<file path="config.mk">
export PLATFORM = asap7
export DESIGN_NAME = alpctl_seq
export DESIGN_NICKNAME = d
export VERILOG_FILES = /design/src/rtl/alpctl_pkg.sv /design/src/rtl/alpctl_dec.sv /design/src/rtl/alpctl_seq.sv
export SDC_FILE = /design/constraint.sdc
export NUM_CORES = 1
export LEC_CHECK = 0
export ABC_AREA = 1
export BUFFER_PORTS_ARGS = -buffer_cell BUFx2_ASAP7_75t_R
export CAP_MARGIN = 20
export CORE_ASPECT_RATIO = 1.5
export CORE_UTILIZATION = 33
export CORNER = WC
export CTS_CLUSTER_SIZE = 24
export DETAILED_ROUTE_END_ITERATION = 12
export GPL_ROUTABILITY_DRIVEN = 1
export PLACE_DENSITY_LB_ADDON = 0.3
export SETUP_SLACK_MARGIN = 20.0
export SYNTH_ARGS = -nofsm -noshare
export SYNTH_HDL_FRONTEND = slang
export SYNTH_SLANG_ARGS = --single-unit
</file>
<file path="constraint.sdc">
# times in ps, capacitances in fF
create_clock -name clk_h -period 600 [get_ports clk_h]
set_input_delay 120 -clock clk_h [delete_from_list [all_inputs] [get_ports clk_h]]
set_output_delay 120 -clock clk_h [all_outputs]
set_load 2 [all_outputs]
</file>
<file path="src/rtl/alpctl_pkg.sv">
// Shared types and constants for the ALPCTL sequencer: FSM states, opcode
// field positions with their match values, and per-slice idle output levels.
package alpctl_pkg;

  typedef enum logic [1:0] {
    ST_IDLE = 2'd0,
    ST_RUN  = 2'd1,
    ST_HOLD = 2'd2
  } state_e;

  localparam int unsigned OPC_W = 10;

  // Data-move: opc[6:5] selects the move group, opc[3:0] the move code.
  localparam int unsigned DM_SEL_HI    = 6;
  localparam int unsigned DM_SEL_LO    = 5;
  localparam logic [1:0]  DM_SEL_MATCH = 2'b10;
  localparam int unsigned DM_LOW_HI    = 3;
  localparam int unsigned DM_LOW_LO    = 0;
  localparam logic [3:0]  DM_LOW_MATCH = 4'b0111;

  localparam int unsigned INH_BIT       = 4;
  localparam int unsigned INH_LOW_HI    = 1;
  localparam int unsigned INH_LOW_LO    = 0;
  localparam logic [1:0]  INH_LOW_MATCH = 2'b11;

  localparam int unsigned PA_HI    = 9;
  localparam int unsigned PA_LO    = 6;
  localparam logic [3:0]  PA_MATCH = 4'b1001;
  localparam int unsigned PA_BIT_A = 3;
  localparam int unsigned PA_BIT_B = 1;

  localparam int unsigned WM_BIT   = 9;
  localparam int unsigned WM_HI    = 7;
  localparam int unsigned WM_LO    = 5;
  localparam logic [2:0]  WM_MATCH = 3'b011;

  localparam logic IDLE_DMOVE      = 1'b0;
  localparam logic IDLE_PASS_A     = 1'b0;
  localparam logic IDLE_WMUX_OE    = 1'b0;
  localparam logic IDLE_DREG_INH_L = 1'b1;

endpackage

</file>
<file path="src/rtl/alpctl_dec.sv">
// Combinational ALPCTL opcode decoder: 10-bit opcode in, four control flags out.
module alpctl_dec
  import alpctl_pkg::*;
(
  input  logic [OPC_W-1:0] opc,
  output logic             dmove,
  output logic             inh,
  output logic             pass_a,
  output logic             wmux_oe
);

  always_comb begin
    dmove   = (opc[DM_SEL_HI:DM_SEL_LO] == DM_SEL_MATCH) &&
              (opc[DM_LOW_HI:DM_LOW_LO] == DM_LOW_MATCH);
    inh     = dmove && !opc[INH_BIT] &&
              (opc[INH_LOW_HI:INH_LOW_LO] == INH_LOW_MATCH);
    pass_a  = (opc[PA_HI:PA_LO] == PA_MATCH) && opc[PA_BIT_A] && opc[PA_BIT_B];
    wmux_oe = !(opc[WM_BIT] && (opc[WM_HI:WM_LO] == WM_MATCH));
  end

endmodule

</file>
<file path="src/rtl/alpctl_seq.sv">
// ALPCTL opcode sequencer: accepts an opcode, drives per-slice decode for
// rep_h+1 cycles with stall/hold support. Parity check via ALPCTL_SEQ_PARITY_EN.
module alpctl_seq
  import alpctl_pkg::*;
#(
  parameter int unsigned NSLICE = 4,
  parameter int unsigned REP_W  = 4
) (
  input  logic              clk_h,
  input  logic              reset_h,
  input  logic              opc_valid_h,
  input  logic [OPC_W-1:0]  opc_h,
  input  logic              opc_par_h,
  input  logic [REP_W-1:0]  rep_h,
  input  logic [NSLICE-1:0] slice_mask_h,
  input  logic              stall_h,
  output logic              opc_ready_h,
  output logic [NSLICE-1:0] dmove_h,
  output logic [NSLICE-1:0] wmux_oe_h,
  output logic [NSLICE-1:0] pass_a_h,
  output logic [NSLICE-1:0] dreg_inh_l,
  output logic              busy_h,
  output logic              last_h,
  output logic              perr_h
);

  state_e            state_q, state_d;
  logic [REP_W-1:0]  cnt_q, cnt_d;
  logic [NSLICE-1:0] dmove_q, dmove_d, wmux_oe_q, wmux_oe_d;
  logic [NSLICE-1:0] pass_a_q, pass_a_d, dreg_inh_l_q, dreg_inh_l_d;
  logic              busy_q, busy_d, last_q, last_d, perr_q, perr_d;
  logic              dec_dmove, dec_inh, dec_pass_a, dec_wmux_oe;
  logic              par_bad, accept;
  logic [NSLICE-1:0] eff_mask;

  alpctl_dec u_dec (
    .opc     (opc_h),
    .dmove   (dec_dmove),
    .inh     (dec_inh),
    .pass_a  (dec_pass_a),
    .wmux_oe (dec_wmux_oe)
  );

`ifdef ALPCTL_SEQ_PARITY_EN
  assign par_bad = ~(^{opc_h, opc_par_h});
`else
  logic unused_par;
  assign unused_par = opc_par_h;
  assign par_bad    = 1'b0;
`endif

  assign opc_ready_h = (state_q == ST_IDLE) ||
                       ((state_q == ST_RUN) && last_q && !stall_h);
  assign accept      = opc_valid_h && opc_ready_h;
  assign eff_mask    = par_bad ? '0 : slice_mask_h;

  always_comb begin
    state_d      = state_q;
    cnt_d        = cnt_q;
    dmove_d      = dmove_q;
    wmux_oe_d    = wmux_oe_q;
    pass_a_d     = pass_a_q;
    dreg_inh_l_d = dreg_inh_l_q;
    busy_d       = busy_q;
    last_d       = last_q;
    perr_d       = perr_q;

    // Leaving HOLD with stall low is itself a productive cycle, so the
    // counter advances on that edge just as it would in RUN.
    case (state_q)
      ST_IDLE: ;
      ST_RUN, ST_HOLD: begin
        if (stall_h) begin
          state_d = ST_HOLD;
        end else if (cnt_q != '0) begin
          state_d = ST_RUN;
          cnt_d   = cnt_q - REP_W'(1);
          last_d  = (cnt_d == '0);
        end else begin
          state_d      = ST_IDLE;
          cnt_d        = '0;
          dmove_d      = {NSLICE{IDLE_DMOVE}};
          wmux_oe_d    = {NSLICE{IDLE_WMUX_OE}};
          pass_a_d     = {NSLICE{IDLE_PASS_A}};
          dreg_inh_l_d = {NSLICE{IDLE_DREG_INH_L}};
          busy_d       = 1'b0;
          last_d       = 1'b0;
        end
      end
      default: state_d = ST_IDLE;
    endcase

    // Accept is only possible from IDLE or an unstalled final RUN cycle,
    // so loading here overrides the finish path for back-to-back ops.
    if (accept) begin
      state_d      = ST_RUN;
      cnt_d        = rep_h;
      dmove_d      = {NSLICE{dec_dmove}} & eff_mask;
      wmux_oe_d    = {NSLICE{dec_wmux_oe}} & eff_mask;
      pass_a_d     = {NSLICE{dec_pass_a}} & eff_mask;
      dreg_inh_l_d = ~({NSLICE{dec_inh}} & eff_mask);
      busy_d       = 1'b1;
      last_d       = (rep_h == '0);
      perr_d       = perr_q || par_bad;
    end
  end

  always_ff @(posedge clk_h or posedge reset_h) begin
    if (reset_h) begin
      state_q      <= ST_IDLE;
      cnt_q        <= '0;
      dmove_q      <= {NSLICE{IDLE_DMOVE}};
      wmux_oe_q    <= {NSLICE{IDLE_WMUX_OE}};
      pass_a_q     <= {NSLICE{IDLE_PASS_A}};
      dreg_inh_l_q <= {NSLICE{IDLE_DREG_INH_L}};
      busy_q       <= 1'b0;
      last_q       <= 1'b0;
      perr_q       <= 1'b0;
    end else begin
      state_q      <= state_d;
      cnt_q        <= cnt_d;
      dmove_q      <= dmove_d;
      wmux_oe_q    <= wmux_oe_d;
      pass_a_q     <= pass_a_d;
      dreg_inh_l_q <= dreg_inh_l_d;
      busy_q       <= busy_d;
      last_q       <= last_d;
      perr_q       <= perr_d;
    end
  end

  assign dmove_h    = dmove_q;
  assign wmux_oe_h  = wmux_oe_q;
  assign pass_a_h   = pass_a_q;
  assign dreg_inh_l = dreg_inh_l_q;
  assign busy_h     = busy_q;
  assign last_h     = last_q;
  assign perr_h     = perr_q;

endmodule

</file>
==> results.py, run 1 <==
metrics = {
    "outcome": {
        "status": "complete, no violations",
    },
    "placement": {
        "gp_congestion": 0.514,
        "port-buffer-count": 40,
        "place.detailed.hpwl_um": 305,
    },
    "run": {
        "maxCapViolations": 0,
    },
    "min_path": {
        "min_path_type": "in2reg",
    },
    "pwr": {
        "p_sw_w": 0.0000645,
        "peakVddDrop_uv": 1490,
        "combPwrFrac_pct": 49.7,
        "power.leakage_nw": 249,
        "swShare_pct": 44.6,
        "pwr-share-seq_pct": 37.0,
        "p_int_w": 0.0000798,
        "p_per_area_nw_per_um2": 5430,
        "clkPwrFrac_pct": 13.4,
    },
    "worst_setup_path": {
        "worstPathMaxFanout": 4,
        "start_kind": "register",
        "crit_type": "reg2out",
        "crit_required_ps": 480,
        "cp.arrival_ps": 333,
        "critPathCaptureType": "output pin",
    },
    "drt": {
        "first_iter_violations": 21,
        "drtAntennaViolNets": 0,
        "drc": 0,
        "wl_per_cell_um": 1.23,
        "wl_um": 355,
        "vias": 1385,
        "dr.pass1.iters": 3,
        "post_drt_via_cell_ratio": 4.81,
    },
    "global_routing": {
        "gr-usage-all-layers_pct": 4.64,
        "gr-total-overflow": 0,
        "grt_pass1_vias": 1447,
        "grt_max_degree": 18,
        "grt_pass1_wl_um": 589,
    },
    "sta": {
        "setup_violations": 0,
        "fin_tns_setup_ps": 0,
        "finClkSkew_ps": 6.67,
        "finalHoldViolCount": 0,
        "slew_headroom_pct": 37.1,
        "max_freq_mhz": 2210,
        "tightest_slew_ps": 201,
        "hold_ws_ps": 68.6,
        "report.final.slew_viol_count": 0,
        "period_minus_slack_ps": 453,
        "period_share_pct": 75.4,
        "grt_setup_unrepaired": "no",
    },
    "synthesis": {
        "synthTopCellsByArea": "DFFASRHQNx1, NAND2x1, OAI21x1",
        "synth_seq_area_share_pct": 43.7,
        "synth_area_sq_um": 20.8,
        "syn_inst": 155,
        "yosys_warnings": 1,
        "ys_ff_latch": 24,
        "synth_cell_types": 23,
        "synth_top_area_cell": "DFFASRHQNx1",
        "synth_area_per_cell_sq_um": 0.134,
        "netlist.area_leader.share_pct": 43.7,
    },
    "floorplan": {
        "start_util_pct": 34.3,
        "die_w_um": 8.49,
        "std_cell_rows": 35,
        "die_y_um": 11.7,
        "pin_count": 43,
        "core_sq_um": 60.7,
        "dieArea_sq_um": 99.6,
    },
    "cts": {
        "htreeDepth": 1,
        "cts_root_buffer": "BUFx2",
        "cts_setup_buffers": 0,
        "clk_latency_ps": 72,
        "cts_buffers": 3,
        "clock_path_buffers": 2,
        "cts.sinks": 24,
        "tritoncts": "done",
        "ctsResizeCount": 0,
        "postCtsHoldBufs": 0,
        "clk_pin_slew_ps": 62,
    },
    "final_layout": {
        "nets": 242,
        "diodes": 0,
        "utilization_pct": 43.8,
        "area_delta_synth_final_pct": 27.8,
        "final_layout_size_suffix_gt1_share_pct": 25.7,
    },
}
-- worst max-delay path: stages, from the launching register on --
cell,delay (ps)
DFFASRHQNx1,124
INVx1,30
OAI21x1,32
AND2x2,41
BUFx2,34
-- registers in the layout, indices dropped and copies added, names as in the netlist --
signal,flops
dreg_inh_l,4
state_q,2
wmux_oe_h,4
cnt_q,4
pass_a_h,4
busy_h,1
last_h,1
dmove_h,4
-- final cells by class --
class | instances | area, sq um
Clock buffer | 4 | 0.394
Fill cell | 345 | 34.1
Inverter | 30 | 1.31
Multi-Input combinational cell | 94 | 9.70
Sequential cell | 24 | 9.10
Tap cell | 70 | 2.04
Tie cell | 25 | 1.09
Timing Repair Buffer | 41 | 2.99
-- cell families after synthesis --
group,Yosys count,share of synthesized area [%]
AOI/OAI and AO/OA,34,19.6
xor gates and xnor gates,1,0.840
buffers and inverters,35,9.38
DFF,24,43.7
other,2,0.420
and+or+nand+nor,59,26.1
-- power by group through the flow --
stage                     Combinational, W  Clock [W]  Sequential [W]
after CTS                        0.0000727  0.0000198       0.0000536
after detailed placement         0.0000726          0       0.0000546
after global placement           0.0000724          0       0.0000545
after global routing             0.0000761  0.0000209       0.0000542
final                            0.0000718  0.0000193       0.0000535
after floorplan                  0.0000652          0       0.0000521
-- metrics by stage --
stage | setup WS, ps | std cells | instance area (sq um) | power, W
finish | 147 | 288 | 26.6 | 0.000145
global route | 130 | 288 | 26.6 | 0.000151
CTS | 143 | 288 | 26.6 | 0.000146
detailed placement | 154 | 284 | 26.2 | 0.000127
global placement | 155 | 284 | 26.2 | 0.000127
floorplan | 235 | 178 | 21.8 | 0.000117
-- cell usage after synthesis, drive strengths merged --
library cell,instances
TIEHI,1
AND2,8
TIELO,1
NAND2,25
AO21,4
XNOR2,1
OAI21,14
AOI211,4
INV,30
AOI21,11
AND3,5
NOR2,14
OR4,1
OA21,1
BUF,5
DFFASRHQN,24
AND4,4
NAND3,2
-- cells in the final DEF (no fill, tap or decap), types with 2 or more instances in the layout --
master and instances:
NOR2x1 13, BUFx2 44, DFFASRHQNx1 24, AOI21x1 11, AND3x1 5, OAI21x1 14
AND4x1 4, NAND2x1 25, AND2x2 8, INVx1 30, TIEHIx1 24, AOI211x1 4
NAND3x1 2, AO21x1 3
-- per-layer routing --
metal / global-route usage [%] / wire length (um)
M5: 2.05 / 21
M3: 9.96 / 177
M4: 1.69 / 28
M6: 0 / 0
M7: 0 / 0
M2: 8.90 / 127
-- worst paths after layout --
check | to | cells after the start | start | slack [ps]
max in group asynchronous | dmove_h[3]$_DFFE_PP0P_ | 3 | reset_h | 376
hold reg to reg | pass_a_h[0]$_DFFE_PP0P_ | 1 | pass_a_h[0]$_DFFE_PP0P_ | 79
setup / recovery | opc_ready_h | 4 | state_q[0]$_DFFE_PP0P_ | 147
setup reg to reg | pass_a_h[2]$_DFFE_PP0P_ | 4 | state_q[1]$_DFFE_PP0P_ | 176
min in group asynchronous | busy_h$_DFFE_PP0P_ | 2 | reset_h | 83
hold / removal | cnt_q[3]$_DFFE_PP0P_ | 3 | rep_h[3] | 69
No activity file was read; power rests on OpenSTA's default activity.
==> inputs of run 2 (changes only) <==
Settings changed: ABC_AREA 1 to 0.
Clock period 600 ps to 445 ps, I/O delays scaled along.
==> results.py, run 2 <==
metrics = {
    "outcome": {
        "status": "complete, no violations",
    },
    "drt": {
        "post_drt_via_cell_ratio": 5.73,
        "top_layer": "M5",
        "first_iter_violations": 6,
        "drc": 0,
        "drtAntennaViolNets": 0,
        "dr.pass1.iters": 2,
        "wl_m4_um": 24,
        "wl_m2_um": 164,
        "wl_um": 463,
        "wl_per_cell_um": 1.66,
        "dr_wl_m3_um": 235,
        "vias": 1599,
    },
    "cts": {
        "clock_path_buffers": 2,
        "clk_latency_ps": 74,
        "htreeDepth": 1,
        "cts_root_buffer": "BUFx2",
        "clk_pin_slew_ps": 65,
        "postCtsHoldBufs": 0,
        "tritoncts": "done",
        "cts_buffers": 3,
        "cts.sinks": 24,
    },
    "sta": {
        "max_freq_mhz": 2470,
        "report.final.slew_viol_count": 0,
        "finalHoldViolCount": 0,
        "tightest_slew_ps": 149,
        "finClkSkew_ps": 4.02,
        "setup_violations": 0,
        "slew_headroom_pct": 53.5,
        "period_minus_slack_ps": 404,
        "fin_tns_setup_ps": 0,
        "grt_setup_unrepaired": "no",
        "period_share_pct": 90.9,
    },
    "synthesis": {
        "synth-simple-area-share_pct": 12.4,
        "synth_area_per_cell_sq_um": 0.143,
        "synth_seq_area_share_pct": 41.2,
        "synth_top_area_cell": "DFFASRHQNx1",
        "synth-compound-area-share_pct": 29.3,
        "ys_ff_latch": 24,
        "syn_inst": 155,
        "synth_area_sq_um": 22.1,
        "synth_fa_ha_area_share_pct": 0,
        "yosys_warnings": 1,
        "synthTopCellsByArea": "DFFASRHQNx1, AO211x2, INVx1",
        "synth.most_common_cell": "INVx1",
        "ys_top_cells_by_count": "INVx1, DFFASRHQNx1, AO32x1, BUFx2, BUFx3",
        "synth_xor_area_share_pct": 1.52,
        "async_flop_share_pct": 100,
        "synth_comb_area_leader": "compound AO/OA/AOI/OAI gates",
        "synthFlopType": "DFFASRHQNx1",
        "synth_cell_types": 29,
        "netlist.area_leader.share_pct": 41.2,
    },
    "pwr": {
        "combPwrFrac_pct": 50.7,
        "power.leakage_nw": 231,
        "p_per_area_nw_per_um2": 7310,
        "peakVddDrop_uv": 1680,
        "swShare_pct": 41.8,
        "clkPwrFrac_pct": 11.5,
        "p_sw_w": 0.0000829,
        "pwr-share-seq_pct": 37.8,
        "p_int_w": 0.000115,
    },
    "worst_setup_path": {
        "cpMaxStageDelayCell": "DFFASRHQNx1",
        "crit_required_ps": 356,
        "crit_path_max_incr_delay_ps": 120,
        "critPathCaptureType": "output pin",
        "crit_start": "last_h$_DFFE_PP0P_",
        "r2r_slack_ps": 74,
        "crit_type": "reg2out",
        "cp.arrival_ps": 315,
        "worstPathMaxFanout": 7,
        "reg2reg_from": "state_q[0]$_DFFE_PP0P_",
        "path_cells": "NOR2x2 -> OA21x2 -> BUFx2",
        "start_kind": "register",
    },
    "floorplan": {
        "dieArea_sq_um": 104,
        "die_w_um": 8.68,
        "start_util_pct": 34.2,
        "die_y_um": 12.0,
        "std_cell_rows": 36,
        "core_sq_um": 64.6,
        "pin_count": 43,
    },
    "placement": {
        "gp_congestion": 0.504,
        "dpl_cell_area_sq_um": 26.7,
        "port-buffer-count": 40,
        "place.detailed.hpwl_um": 379,
    },
    "final_layout": {
        "finalInstanceArea_sq_um": 27.1,
        "fillCellCount": 347,
        "multi_input_area_sq_um": 9.61,
        "area_delta_synth_final_pct": 22.6,
        "diodes": 0,
        "final_cell_mix": "BUFx2, INVx1, DFFASRHQNx1, TIEHIx1, AO32x1",
        "utilization_pct": 42.0,
        "final_layout_size_suffix_gt1_share_pct": 39.6,
        "final_common_cell": "BUFx2",
        "seqCellArea_sq_um": 9.10,
        "nets": 231,
    },
    "global_routing": {
        "gr-usage-all-layers_pct": 5.50,
        "grt_pass1_vias": 1537,
        "gr-total-overflow": 0,
        "grt_pass1_wl_um": 730,
        "grt_max_degree": 16,
    },
    "run": {
        "maxCapViolations": 0,
    },
    "min_path": {
        "min_path_type": "in2async",
    },
}
==> run 2: worst paths after layout <==
| kind | endpoint | cells after the start |
|---|---|---|
| max reg2reg | wmux_oe_h[3]$_DFFE_PP0P_ | 3 |
| min | cnt_q[0]$_DFFE_PP0P_ | 2 |
| max in group asynchronous | dmove_h[1]$_DFFE_PP0P_ | 3 |
| min in group clk_h | dreg_inh_l[2]$_DFFE_PP1P_ | 2 |
| min reg2reg | busy_h$_DFFE_PP0P_ | 2 |
| max | opc_ready_h | 3 |
==> run 2: repair_timing <==
item	CTS	global route
gates resized for setup	0	1
hold endpoints to repair	0	0
setup endpoints to repair	0	1
setup buffers	0	0
==> run 2: logic make-up (layout without fill, tap and decap cells) <==
kind of cell	after synthesis	after routing
and+or+nand+nor	28	28
DFF	24	24
AOI/OAI and AO/OA	42	42
buffers and inverters	57	86
xor gates and xnor gates	2	2
other	2	25
==> run 2: per-stage QoR <==
stage | std cells | total power, W | hold slack, ps | setup slack, ps
2_1_floorplan | 178 | 0.000164 | 113 | 60.9
3_3_place_gp | 275 | 0.000176 | 105 | 79.0
3_5_place_dp | 275 | 0.000177 | 104 | 77.6
4_1_cts | 279 | 0.000199 | 36.6 | 26.6
5_1_grt | 279 | 0.000206 | 37.8 | 26.6
6_report | 279 | 0.000198 | 35.6 | 40.6
==> run 2: cell type report <==
class	instances	area share, %
Clock buffer	3	0.807
Clock inverter	1	0.269
Inverter	37	5.97
Multi-Input combinational cell	72	35.5
Sequential cell	24	33.6
Tap cell	72	7.75
Tie cell	25	4.04
Timing Repair Buffer	45	12.1
==> run 2: worst max-delay path: cells and delay by family (launching register included) <==
family,cells,cell delay [ps]
buffers and inverters,1,34
flip-flops,1,120
AO/OA/AOI/OAI,1,45
AND/OR/NAND/NOR,1,41
==> run 2: power groups by stage <==
stage                     Clock [W]  Combinational, W  Sequential [W]
final                     0.0000228          0.000101       0.0000748
after global placement            0          0.000101       0.0000759
after global routing      0.0000244          0.000105       0.0000761
after detailed placement          0          0.000101       0.0000759
after CTS                 0.0000233          0.000101       0.0000744
after floorplan                   0         0.0000942       0.0000698
==> run 2: per-layer routing <==
layer  vias up  track usage, %
M3          77            11.7
M6           0               0
M1         612               -
M7           -               0
M5           0            3.49
M4          31            1.17
M2         879            10.4
